File: src/rtl/load_counter_pkg.sv
// Shared definitions for the programmable terminal-count counter.
package load_counter_pkg;

    localparam int WIDTH_DEFAULT = 4;

    typedef logic [WIDTH_DEFAULT-1:0] cnt_t;

endpackage

File: src/rtl/load_counter_cmp.sv
// Terminal-count detector: flags when the running count has reached or passed load.
module load_counter_cmp
    import load_counter_pkg::*;
#(
    parameter int WIDTH = WIDTH_DEFAULT
) (
    input  logic [WIDTH-1:0] count,
    input  logic [WIDTH-1:0] load,
    output logic             terminal
);

    // >= rather than == so a load lowered below the count wraps on the next edge
    // instead of running the counter all the way through 2^WIDTH.
    assign terminal = (count >= load);

endmodule

File: src/rtl/load_counter.sv
// Free-running counter giving one registered out event every load+1 cycles.
// Define LOAD_COUNTER_TOGGLE_EN to make out toggle on each terminal (square wave).
module load_counter
    import load_counter_pkg::*;
#(
    parameter int WIDTH = WIDTH_DEFAULT
) (
    input  logic             clk,
    input  logic             rst,
    input  logic [WIDTH-1:0] load,
    output logic             out
);

    logic [WIDTH-1:0] count;
    logic             terminal;

    load_counter_cmp #(
        .WIDTH (WIDTH)
    ) u_cmp (
        .count    (count),
        .load     (load),
        .terminal (terminal)
    );

    // NOTE: state flops use non-blocking assignments so every flop samples
    // pre-edge values; blocking here would create order-dependent races.
    always_ff @(posedge clk or negedge rst) begin
        if (!rst) begin
            count <= '0;
            out   <= 1'b0;
        end else if (terminal) begin
            count <= '0;
`ifdef LOAD_COUNTER_TOGGLE_EN
            out   <= ~out;
`else
            out   <= 1'b1;
`endif
        end else begin
            count <= count + 1'b1;
`ifdef LOAD_COUNTER_TOGGLE_EN
            out   <= out;
`else
            out   <= 1'b0;
`endif
        end
    end

endmodule

File: config.mk
export PLATFORM = asap7
export DESIGN_NAME = load_counter
export DESIGN_NICKNAME = d
export VERILOG_FILES = /design/src/rtl/load_counter_pkg.sv /design/src/rtl/load_counter_cmp.sv /design/src/rtl/load_counter.sv
export SDC_FILE = /design/constraint.sdc
export NUM_CORES = 1
export LEC_CHECK = 0
export ABC_AREA = 1
export BUFFER_PORTS_ARGS = -buffer_cell BUFx2_ASAP7_75t_R
export CAP_MARGIN = 5
export CORE_AREA = 2 2 6.1 6.3
export CORNER = TC
export CTS_BUF_LIST = BUFx8_ASAP7_75t_R
export DETAILED_ROUTE_END_ITERATION = 8
export DIE_AREA = 0 0 8.1 8.3
export HOLD_SLACK_MARGIN = 10.0
export REMOVE_ABC_BUFFERS = 1
export SLEW_MARGIN = 20
export SYNTH_ARGS = -nofsm -noshare
export SYNTH_HDL_FRONTEND = slang
export SYNTH_SLANG_ARGS = --single-unit
File: constraint.sdc
# times in ps, capacitances in fF
create_clock -name clk -period 410 [get_ports clk]
set_input_delay 20.5 -clock clk [delete_from_list [all_inputs] [get_ports clk]]
set_output_delay 20.5 -clock clk [all_outputs]
set_load 3 [all_outputs]
### Word-level counts from Yosys, hierarchy flattened

Index checks and enable logic that the tools add are counted.

| operators by class | value |
|---|---|
| mux-type cells | 2 |
| div/mod/pow operators | 0 |
| $mul | 0 |
| reductions and logical operators | 0 |
| shift operators | 0 |
| eq/ne operators | 0 |
| $lt $le $gt $ge | 1 |
| bitwise logic cells | 0 |
| add/sub/neg operators | 1 |

Operator list:

| cell | number |
|---|---|
| 4-bit by 1-bit adder with 4-bit output (second input constant) | 1 |
| 4-bit >= comparator | 1 |
| 4-bit 2-to-1 mux | 1 |
| 1-bit 2-to-1 mux | 1 |

| word-level totals | value |
|---|---|
| logic and storage cells | 6 |
| bits of input ports | 6 |
| memory bits (read-only) | 0 |
| memories | 0 |
| latch bits | 0 |
| bits in writable memories | 0 |
| flip-flop bits (word level) | 5 |

### Depth between registers and ports, before layout

Gate-level depths: netlist of run 1.

| logic depth | value |
|---|---|
| depth after elaboration | 2 |
| depth in mapped cells | 4 |

### Cells and area by module

Synthesis of run 1 repeated with hierarchy kept, for this count alone.

| second synthesis, totals | value |
|---|---|
| cell total of the unflattened synthesis | 38 |
| area total of the unflattened synthesis | 4.913 um^2 |

By module, submodules not included:

| module | area an instance (um^2) | times used | cells each | seq. area each (um^2) |
|---|---|---|---|---|
| load_counter | 3.412 | 1 | 22 | 1.895 |
| load_counter_cmp | 1.502 | 1 | 16 | 0.000 |

### Worst setup path after synthesis of run 1

No wires, ideal clock.

| timing path | value |
|---|---|
| path type | register to register |
| start point | reg count[3] |
| end point | reg count[0] |
| required time | 384.8 ps |
| library setup time | 25.2 ps |
| slack | 223.7 ps |
| path buffers | 0 |
| stages on the path, launching flop included | 5 |
| arrival | 161.0 ps |
| cell sequence | DFFASRHQNx1 XOR2x1 NAND2x1 OAI21x1 NOR2x1 |

| between the ends | value |
|---|---|
| word-level cells in the longest chain between the ends | 2 |

RTL lines:

| what | line | RTL |
|---|---|---|
| start: declaration | load_counter.sv:14 | `logic [WIDTH-1:0] count;` |
| start signal: assignment | load_counter.sv:39 | `count <= count + 1'b1;` |
| 4-bit >= comparator | load_counter_cmp.sv:14 | `assign terminal = (count >= load);` |
| net terminal | load_counter.sv:15 | `logic terminal;` |
| 4-bit 2-to-1 mux | load_counter.sv:31 | `end else if (terminal) begin` |

The timed path passes the listed nets, and every way through them passes these cells.

### Worst setup path after layout of run 1

| timing path | value |
|---|---|
| start point | reg count[3] |
| end point | reg count[1] |

Same word-level chain as after synthesis.

==> flow_metrics.tcl, run 1 <==
set metrics [dict create \
    cts_sinks 5 \
    synth_fa_ha_area_frac 0 \
    required_ps 431 \
    yosysUniqueCellTypes 10 \
    design.core.area_um2 16.18 \
    crit_slowest_cell "DFFASRHQNx1" \
    finalWorstSetupSlack_ps 217.9 \
    ys.flop_type "DFFASRHQNx1" \
    gp_congestion 0.4775 \
    final_hold_viol_count 0 \
    row_count 15 \
    grt_use_total 0.01473 \
    portBuffers 6 \
    cts_resized 0 \
    async_flop_share 1.000 \
    finalClockSkew_ps 0.6155 \
    firstDrtPassIters 2 \
    clk_pin_slew_worst_paths_ps 9 \
    power_uw 101.9 \
    reg2reg_from "count[3]" \
    period_needed_ps 192.1 \
    ys_seq_area_frac 0.4319 \
    vdd_ir_drop_max_mv 2.324 \
    synth_area_leaders "DFFASRHQNx1 43%, NOR2x1 16%, NAND2x1 10%, XOR2x1 8.0%, XNOR2x2 7.3%" \
    grt_max_degree 6 \
    final.setup.tns_ps 0 \
    synth_xor_area_frac 0.1894 \
    worst_slew_pin_slew_ps 57.40 \
    io_pins 7 \
    postLayoutCellArea_um2 6.663 \
    pre_cts_ws_ps 212.6 \
    cts_root_buf "BUFx8" \
    synthCells 30 \
    crit_type "flop to flop" \
    cts_tree "built" \
    relSlewSlack 0.8206 \
    yosysWarnings 1 \
    h-tree-depth 1 \
    viasPerCell 3.519 \
    finalNetCount 54 \
    instances_no_fill 77 \
    syn2layout_area_growth_pct 51.81 \
    synth.top_cell.area_share 0.4319 \
    clock_path_buffers 2 \
    worstPathArrival_ps 213 \
    remaining_drc_errors 0 \
    syn_area_um2 4.389 \
    drv_cap 0 \
    drtIter0Drc 1 \
    slowest_delay_ps 77 \
    outcome "finished clean" \
    die-area_um2 67.23 \
    ant_nets 0 \
    die_y_um 8.300 \
    hold_path.class "input port to asynchronous set/reset pin" \
    critPathLaunchType "flop" \
    clock_latency_ps 41 \
    cts_made_buffers 3 \
    place_area_um2 5.876 \
    grt-ovfl-total 0 \
    timing.hold.ws_ps 18.90 \
    grt_pass1_wl_um 115 \
    routedWlPerCell_um 0.8182 \
    crit_start "count[3]" \
    dp.cells 70 \
    synth_comb_area_leader "simple AND/OR/NAND/NOR gates" \
    yosysMostFrequentCell "NOR2x1" \
    setup_viol 0 \
    nFillCells 95 \
    drt_wl_total_um 63 \
    synthTopCellsByCount "8 x NOR2x1, 5 x DFFASRHQNx1, 5 x NAND2x1" \
    worstPathMaxFanout 5 \
    dr_total_vias 271 \
    synth_compound_area_frac 0.07973 \
    yosysTopAreaCell "DFFASRHQNx1" \
    min_period_over_period 0.4684 \
    maxSlewViolCount 0 \
    initial_core_util 0.2712 \
    max_freq_mhz 5207 \
    antenna_cells 0 \
    synth-seq-cells 5 \
    crit_path_end_kind "flop" \
    grt_pass1_vias 286 \
    die-width_um 8.100 \
    utilization 0.4117 \
    rsz0062_at_grt "false" \
    power.density_nw_per_um2 15290 \
    crit_chain "XOR2x1, NAND2x1, OAI21x1, NOR2x1" \
    hpwl_um 53.60 \
    final_layout_size_suffix_gt1_frac 0.3191 \
    synth.avg_cell_area_um2 0.1463 \
    p_leak_nw 3.942 \
    yosys.area_share.simple 0.2591 \
]
[per-layer routing]
| metal | global-route usage | vias to the layer above | wire length (um) | part of all wire |
|---|---|---|---|---|
| M1 | - | 113 | - | - |
| M2 | 0.02340 | 139 | 21 | 0.33 |
| M3 | 0.02136 | 10 | 24 | 0.38 |
| M4 | 0.008398 | 9 | 5 | 0.079 |
| M5 | 0.02240 | 0 | 12 | 0.19 |
| M6 | 0 | 0 | 0 | 0 |
| M7 | 0 | - | 0 | 0 |
[logic make-up (layout without fill, tap and decap cells)]
group	Yosys count	in the layout
flip-flops	5	5
other	1	5
AO/OA/AOI/OAI	3	3
buffers and inverters	3	16
AND/OR/NAND/NOR	13	13
XOR/XNOR	5	5
[what timing repair did]
| action | CTS | global route |
|---|---|---|
| setup endpoints to repair | 0 | 0 |
| hold buffers | 3 | 0 |
| setup buffers | 0 | 0 |
| endpoints found under the hold margin | 5 | 0 |
[state kept, by name, indices dropped and copies added (netlist names)]
register and cells:
count 4, out 1
[report_power, final]
part	switching (mW)	internal, mW
Clock	0.00662	0.0250
Sequential	0.00878	0.0233
Combinational	0.0188	0.0194
Total	0.0342	0.0677
[placed cells by master (no fill, tap or decap)]
cell type,Yosys,final
NOR2x1,8,8
BUFx2,0,9
OAI21x1,2,2
XOR2x2,1,1
XOR2x1,2,2
DFFASRHQNx1,5,5
INVx1,3,4
TIEHIx1,1,5
BUFx8,0,3
NAND2x1,5,5
XNOR2x2,2,2
AOI21x1,1,1
[final timing paths]
path                                  to  slack [ps]  cells past startpoint
worst min-delay path            count[2]          19                      4
worst min register to register  count[0]          86                      2
worst max-delay path            count[1]         218                      4
worst max register to register  count[1]         218                      4
max in group asynchronous            out         377                      4
min in group clk                     out          20                      4
[cell type report]
type	instances	area, um^2	area share
clock inverter	1	0.04374	0.006565
tap	30	0.8748	0.1313
tie	5	0.2187	0.03282
timing repair buffer	9	0.6561	0.09847
sequential	5	1.895	0.2845
multi-input combinational	21	2.318	0.3479
clock buffer	3	0.5249	0.07877
inverter	3	0.1312	0.01969
[critical path, delay by kind of cell, from the launching register on]
kind | cells | cell delay (ps)
XOR/XNOR | 1 | 36
flip-flops | 1 | 77
AND/OR/NAND/NOR | 2 | 33
AO/OA/AOI/OAI | 1 | 25
No activity file was read; power rests on OpenSTA's default activity.
==> inputs of run 2 (changes only) <==
==> constraint.sdc (replaced) <==
# times in ps, capacitances in fF
create_clock -name clk -period 200 [get_ports clk]
set_input_delay 10 -clock clk [delete_from_list [all_inputs] [get_ports clk]]
set_output_delay 10 -clock clk [all_outputs]
set_load 3 [all_outputs]
==> flow_metrics.tcl, run 2 (synthesis gave the netlist of run 1 again) <==
set metrics [dict create \
    crit_type "flop to flop" \
    antenna_cells 0 \
    cts_root_buf "BUFx8" \
    multi_input_area_um2 2.318 \
    highest_layer "M5" \
    seq_area_um2 1.895 \
    final_layout_size_suffix_gt1_frac 0.3600 \
    min_period_over_period 0.9397 \
    crit_path_end_kind "flop" \
    grt_use_total 0.01358 \
    wl_m4_um 4 \
    gp_congestion 0.4809 \
    worst_slew_pin_slew_ps 54.53 \
    reg_top3 "count (4), out (1)" \
    max_freq_mhz 5321 \
    utilization 0.4270 \
    remaining_drc_errors 0 \
    hpwl_um 54.30 \
    final_hold_viol_count 0 \
    rrSetupSlack_ps 12 \
    place_area_um2 6.051 \
    dp.cells 72 \
    io_pins 7 \
    firstDrtPassIters 2 \
    worstPathArrival_ps 210 \
    row_count 15 \
    layout_common_cells "10 x BUFx2, 8 x NOR2x1, 5 x NAND2x1, 5 x DFFASRHQNx1, 5 x TIEHIx1" \
    cts_made_buffers 3 \
    pre_cts_ws_ps 3.606 \
    crit_start "count[3]" \
    instances_no_fill 80 \
    vdd_ir_drop_max_mv 4.398 \
    drt_wl_total_um 62 \
    die-width_um 8.100 \
    p_leak_nw 4.283 \
    syn2layout_area_growth_pct 57.46 \
    wl_m2_um 22 \
    relSlewSlack 0.8296 \
    regMostFlops "count" \
    initial_core_util 0.2712 \
    outcome "finished clean" \
    cts_resized 0 \
    cts_sinks 5 \
    ant_nets 0 \
    die-area_um2 67.23 \
    dr_total_vias 268 \
    setup_viol 0 \
    routedWlPerCell_um 0.7750 \
    timing.rr.end "count[2]" \
    nFillCells 94 \
    grt_max_degree 6 \
    cp-endpoint "count[2]" \
    drtIter0Drc 12 \
    timing.hold.ws_ps 8.670 \
    m3_length_um 26 \
    grt_pass1_wl_um 111 \
    power.density_nw_per_um2 31280 \
    cts_setup_buffers 0 \
    clk_pin_slew_worst_paths_ps 10 \
    design.core.area_um2 16.18 \
    h-tree-depth 1 \
    finalClockSkew_ps 0.8639 \
    final_common_cell "BUFx2" \
    portBuffers 6 \
    rsz0062_at_grt "false" \
    finalWorstSetupSlack_ps 12.05 \
    power_uw 216.2 \
    postLayoutCellArea_um2 6.911 \
    reg2reg_from "count[3]" \
    maxSlewViolCount 0 \
    clock_path_buffers 2 \
    reg2reg_depth 4 \
    grt-ovfl-total 0 \
    die_y_um 8.300 \
    drv_cap 0 \
    cts_tree "built" \
    required_ps 222 \
    finalNetCount 57 \
    critPathLaunchType "flop" \
    hold_path.class "input port to flop" \
    viasPerCell 3.350 \
    worstPathMaxFanout 5 \
    clock_latency_ps 41 \
    final.setup.tns_ps 0 \
    largest_register_ff_count 4 \
    period_needed_ps 187.9 \
    grt_pass1_vias 310 \
]
run 2: layout make-up:
class                      count  share of cell area
sequential                     5              0.2743
multi-input combinational     21              0.3354
clock buffer                   3             0.07595
clock inverter                 1            0.006329
timing repair buffer          12              0.1308
tap                           30              0.1266
tie                            5             0.03165
inverter                       3             0.01899
run 2: power by group:
group	total (mW)	leakage [nW]	internal (mW)	switching [mW]
clock network	0.0651	0.742	0.0513	0.0138
registers	0.0642	0.819	0.0477	0.0166
logic	0.0868	2.72	0.0460	0.0408
total	0.216	4.28	0.145	0.0712
run 2: timing repair:
action,in CTS,in global routing
endpoints found under the setup margin,0,0
hold buffers,4,0
hold endpoints to repair,5,0
run 2: worst min-delay path by stage:
stage	start	cells past startpoint	slack, ps	endpoint
after floorplan	rst	0	-11	count[0]
after global placement	rst	1	6	out
after detailed placement	rst	1	6	count[1]
after CTS	load[3]	4	10	out
after global routing	load[3]	4	11	out
final	load[3]	4	9	out
run 2: metal layers:
metal / global-route usage / up-vias
M1: - / 120
M4: 0.008398 / 6
M7: 0 / -
M6: 0 / 0
M2: 0.02183 / 135
M5: 0.01618 / 0
M3: 0.02228 / 7
run 2: worst max-delay path: stages (launching register included):
cell	delay, ps
DFFASRHQNx1	76
XOR2x1	36
NAND2x1	17
OAI21x1	24
NOR2x1	16
==> inputs of run 3 (changes only) <==
--- a/config.mk
+++ b/config.mk
@@ -10,7 +10,6 @@
 export CAP_MARGIN = 5
 export CORE_AREA = 2 2 6.1 6.3
 export CORNER = TC
-export CTS_BUF_LIST = BUFx8_ASAP7_75t_R
 export DETAILED_ROUTE_END_ITERATION = 8
 export DIE_AREA = 0 0 8.1 8.3
 export HOLD_SLACK_MARGIN = 10.0
==> flow_metrics.tcl, run 3 (synthesis gave the netlist of run 1 again) <==
set metrics [dict create \
    grt_util_m3 0.01996 \
    die-width_um 8.100 \
    pwr-share-seq 0.352 \
    internal-power_uw 113.3 \
    cp.depth 4 \
    final_common_cell "BUFx2" \
    ant_nets 0 \
    min_period_over_period 0.9435 \
    rrSetupSlack_ps 11 \
    finalWorstSetupSlack_ps 11.29 \
    cts_made_buffers 3 \
    worstPathArrival_ps 205 \
    viasPerCell 3.342 \
    setup_viol 0 \
    io_pins 7 \
    maxSlewViolCount 0 \
    antenna_cells 0 \
    grtUsagem4 0.008998 \
    cts_resized 0 \
    gp_congestion 0.4809 \
    row_count 15 \
    hpwl_um 54.30 \
    power_uw 182.2 \
    design.core.area_um2 16.18 \
    p_sw_frac 0.3779 \
    reg2reg_from "count[3]" \
    dp.cells 72 \
    power_frac_clock 0.173 \
    outcome "finished clean" \
    required_ps 216 \
    syn2layout_area_growth_pct 49.49 \
    clock_path_buffers 2 \
    worstPathMaxFanout 5 \
    die_y_um 8.300 \
    power.density_nw_per_um2 27760 \
    layout_common_cells "13 x BUFx2, 8 x NOR2x1, 5 x NAND2x1, 5 x DFFASRHQNx1, 5 x TIEHIx1" \
    worst_slew_pin_slew_ps 55.03 \
    largest_register_ff_count 4 \
    grt_pass1_vias 304 \
    portBuffers 6 \
    crit_start "count[3]" \
    cts_tree "built" \
    crit_slowest_cell "DFFASRHQNx1" \
    timing.rr.end "count[1]" \
    drv_cap 0 \
    grt_use_m2 0.02183 \
    firstDrtPassIters 2 \
    p_sw_uw 68.84 \
    initial_core_util 0.2712 \
    die-area_um2 67.23 \
    regMostFlops "count" \
    cts_root_buf "BUFx2" \
    reg2reg_depth 4 \
    grt_max_degree 6 \
    clock_latency_ps 35 \
    relSlewSlack 0.8280 \
    p_leak_nw 3.746 \
    grt.busiest_layer "M2" \
    hold_path.class "input port to asynchronous set/reset pin" \
    drt_wl_total_um 60 \
    crit_family "flip-flops" \
    timing.hold.ws_ps 13.25 \
    final_layout_size_suffix_gt1_frac 0.3673 \
    crit_type "flop to flop" \
    remaining_drc_errors 0 \
    routedWlPerCell_um 0.7595 \
    vdd_ir_drop_max_mv 4.354 \
    grt_pass1_wl_um 110 \
    dr_total_vias 264 \
    combPwrFrac 0.475 \
    grt_use_total 0.01358 \
    critPathLaunchType "flop" \
    nFillCells 94 \
    instances_no_fill 79 \
    crit_chain "XOR2x1, NAND2x1, OAI21x1, NOR2x1" \
    final.setup.tns_ps 0 \
    period_needed_ps 188.7 \
    slowest_delay_ps 76 \
    critPathBufInv 0 \
    rsz0062_at_grt "false" \
    pre_cts_ws_ps 3.606 \
    drtIter0Drc 6 \
    max_freq_mhz 5299 \
    finalClockSkew_ps 1.466 \
    h-tree-depth 1 \
    reg_top3 "count (4), out (1)" \
    grt-ovfl-total 0 \
    finalNetCount 56 \
    final_hold_viol_count 0 \
    clk_pin_slew_worst_paths_ps 12 \
    crit_path_end_kind "flop" \
    cts_sinks 5 \
    cp-endpoint "count[1]" \
]
## run 3: changes by cell type in the layout (fill, tap and decap cells not counted), sizes merged
cell and delta:
INV -1
## run 3: what timing repair did
action                    CTS  global route
setup buffers               0             0
hold buffers                3             0
hold endpoints to repair    5             0
## run 3: worst min path at each step
stage	to	slack (ps)	cells after the start
after floorplan	count[0]	-11	0
after global placement	out	6	1
after detailed placement	count[1]	6	1
after CTS	count[0]	13	4
after global routing	count[1]	15	4
final	count[1]	13	4
## run 3: worst reg2reg max path, stage by stage, from the launching register on
cell         delay (ps)
DFFASRHQNx1          76
XOR2x1               36
NAND2x1              17
OAI21x1              24
NOR2x1               16
## run 3: metal layers
layer | wire, um | up-vias | share of wire
M1 | - | 118 | -
M2 | 21 | 133 | 0.35
M3 | 24 | 7 | 0.40
M4 | 5 | 6 | 0.083
M5 | 8 | 0 | 0.13
M6 | 0 | 0 | 0
M7 | 0 | - | 0
## run 3: layout make-up
cell class	instances	area [um^2]	area share
Tie cell	5	0.2187	0.03333
Inverter	3	0.1312	0.02000
Timing Repair Buffer	11	0.8311	0.1267
Sequential cell	5	1.895	0.2889
Multi-Input combinational cell	21	2.318	0.3533
Tap cell	30	0.8748	0.1333
Clock buffer	4	0.2916	0.04444
## run 3: power groups by stage
| stage | Clock, mW | Combinational, mW | Sequential, mW |
|---|---|---|---|
| after floorplan | 0 | 0.0672 | 0.0652 |
| after global placement | 0 | 0.0864 | 0.0650 |
| after detailed placement | 0 | 0.0861 | 0.0652 |
| after CTS | 0.0319 | 0.0880 | 0.0646 |
| after global routing | 0.0333 | 0.0909 | 0.0654 |
| final | 0.0315 | 0.0865 | 0.0642 |
## run 3: per-stage QoR
step,area (um^2),utilization
finish,6.561,0.4054
global route,6.561,0.4054
CTS,6.561,0.4054
detailed placement,6.051,0.3739
global placement,6.051,0.3739
floorplan,4.564,-
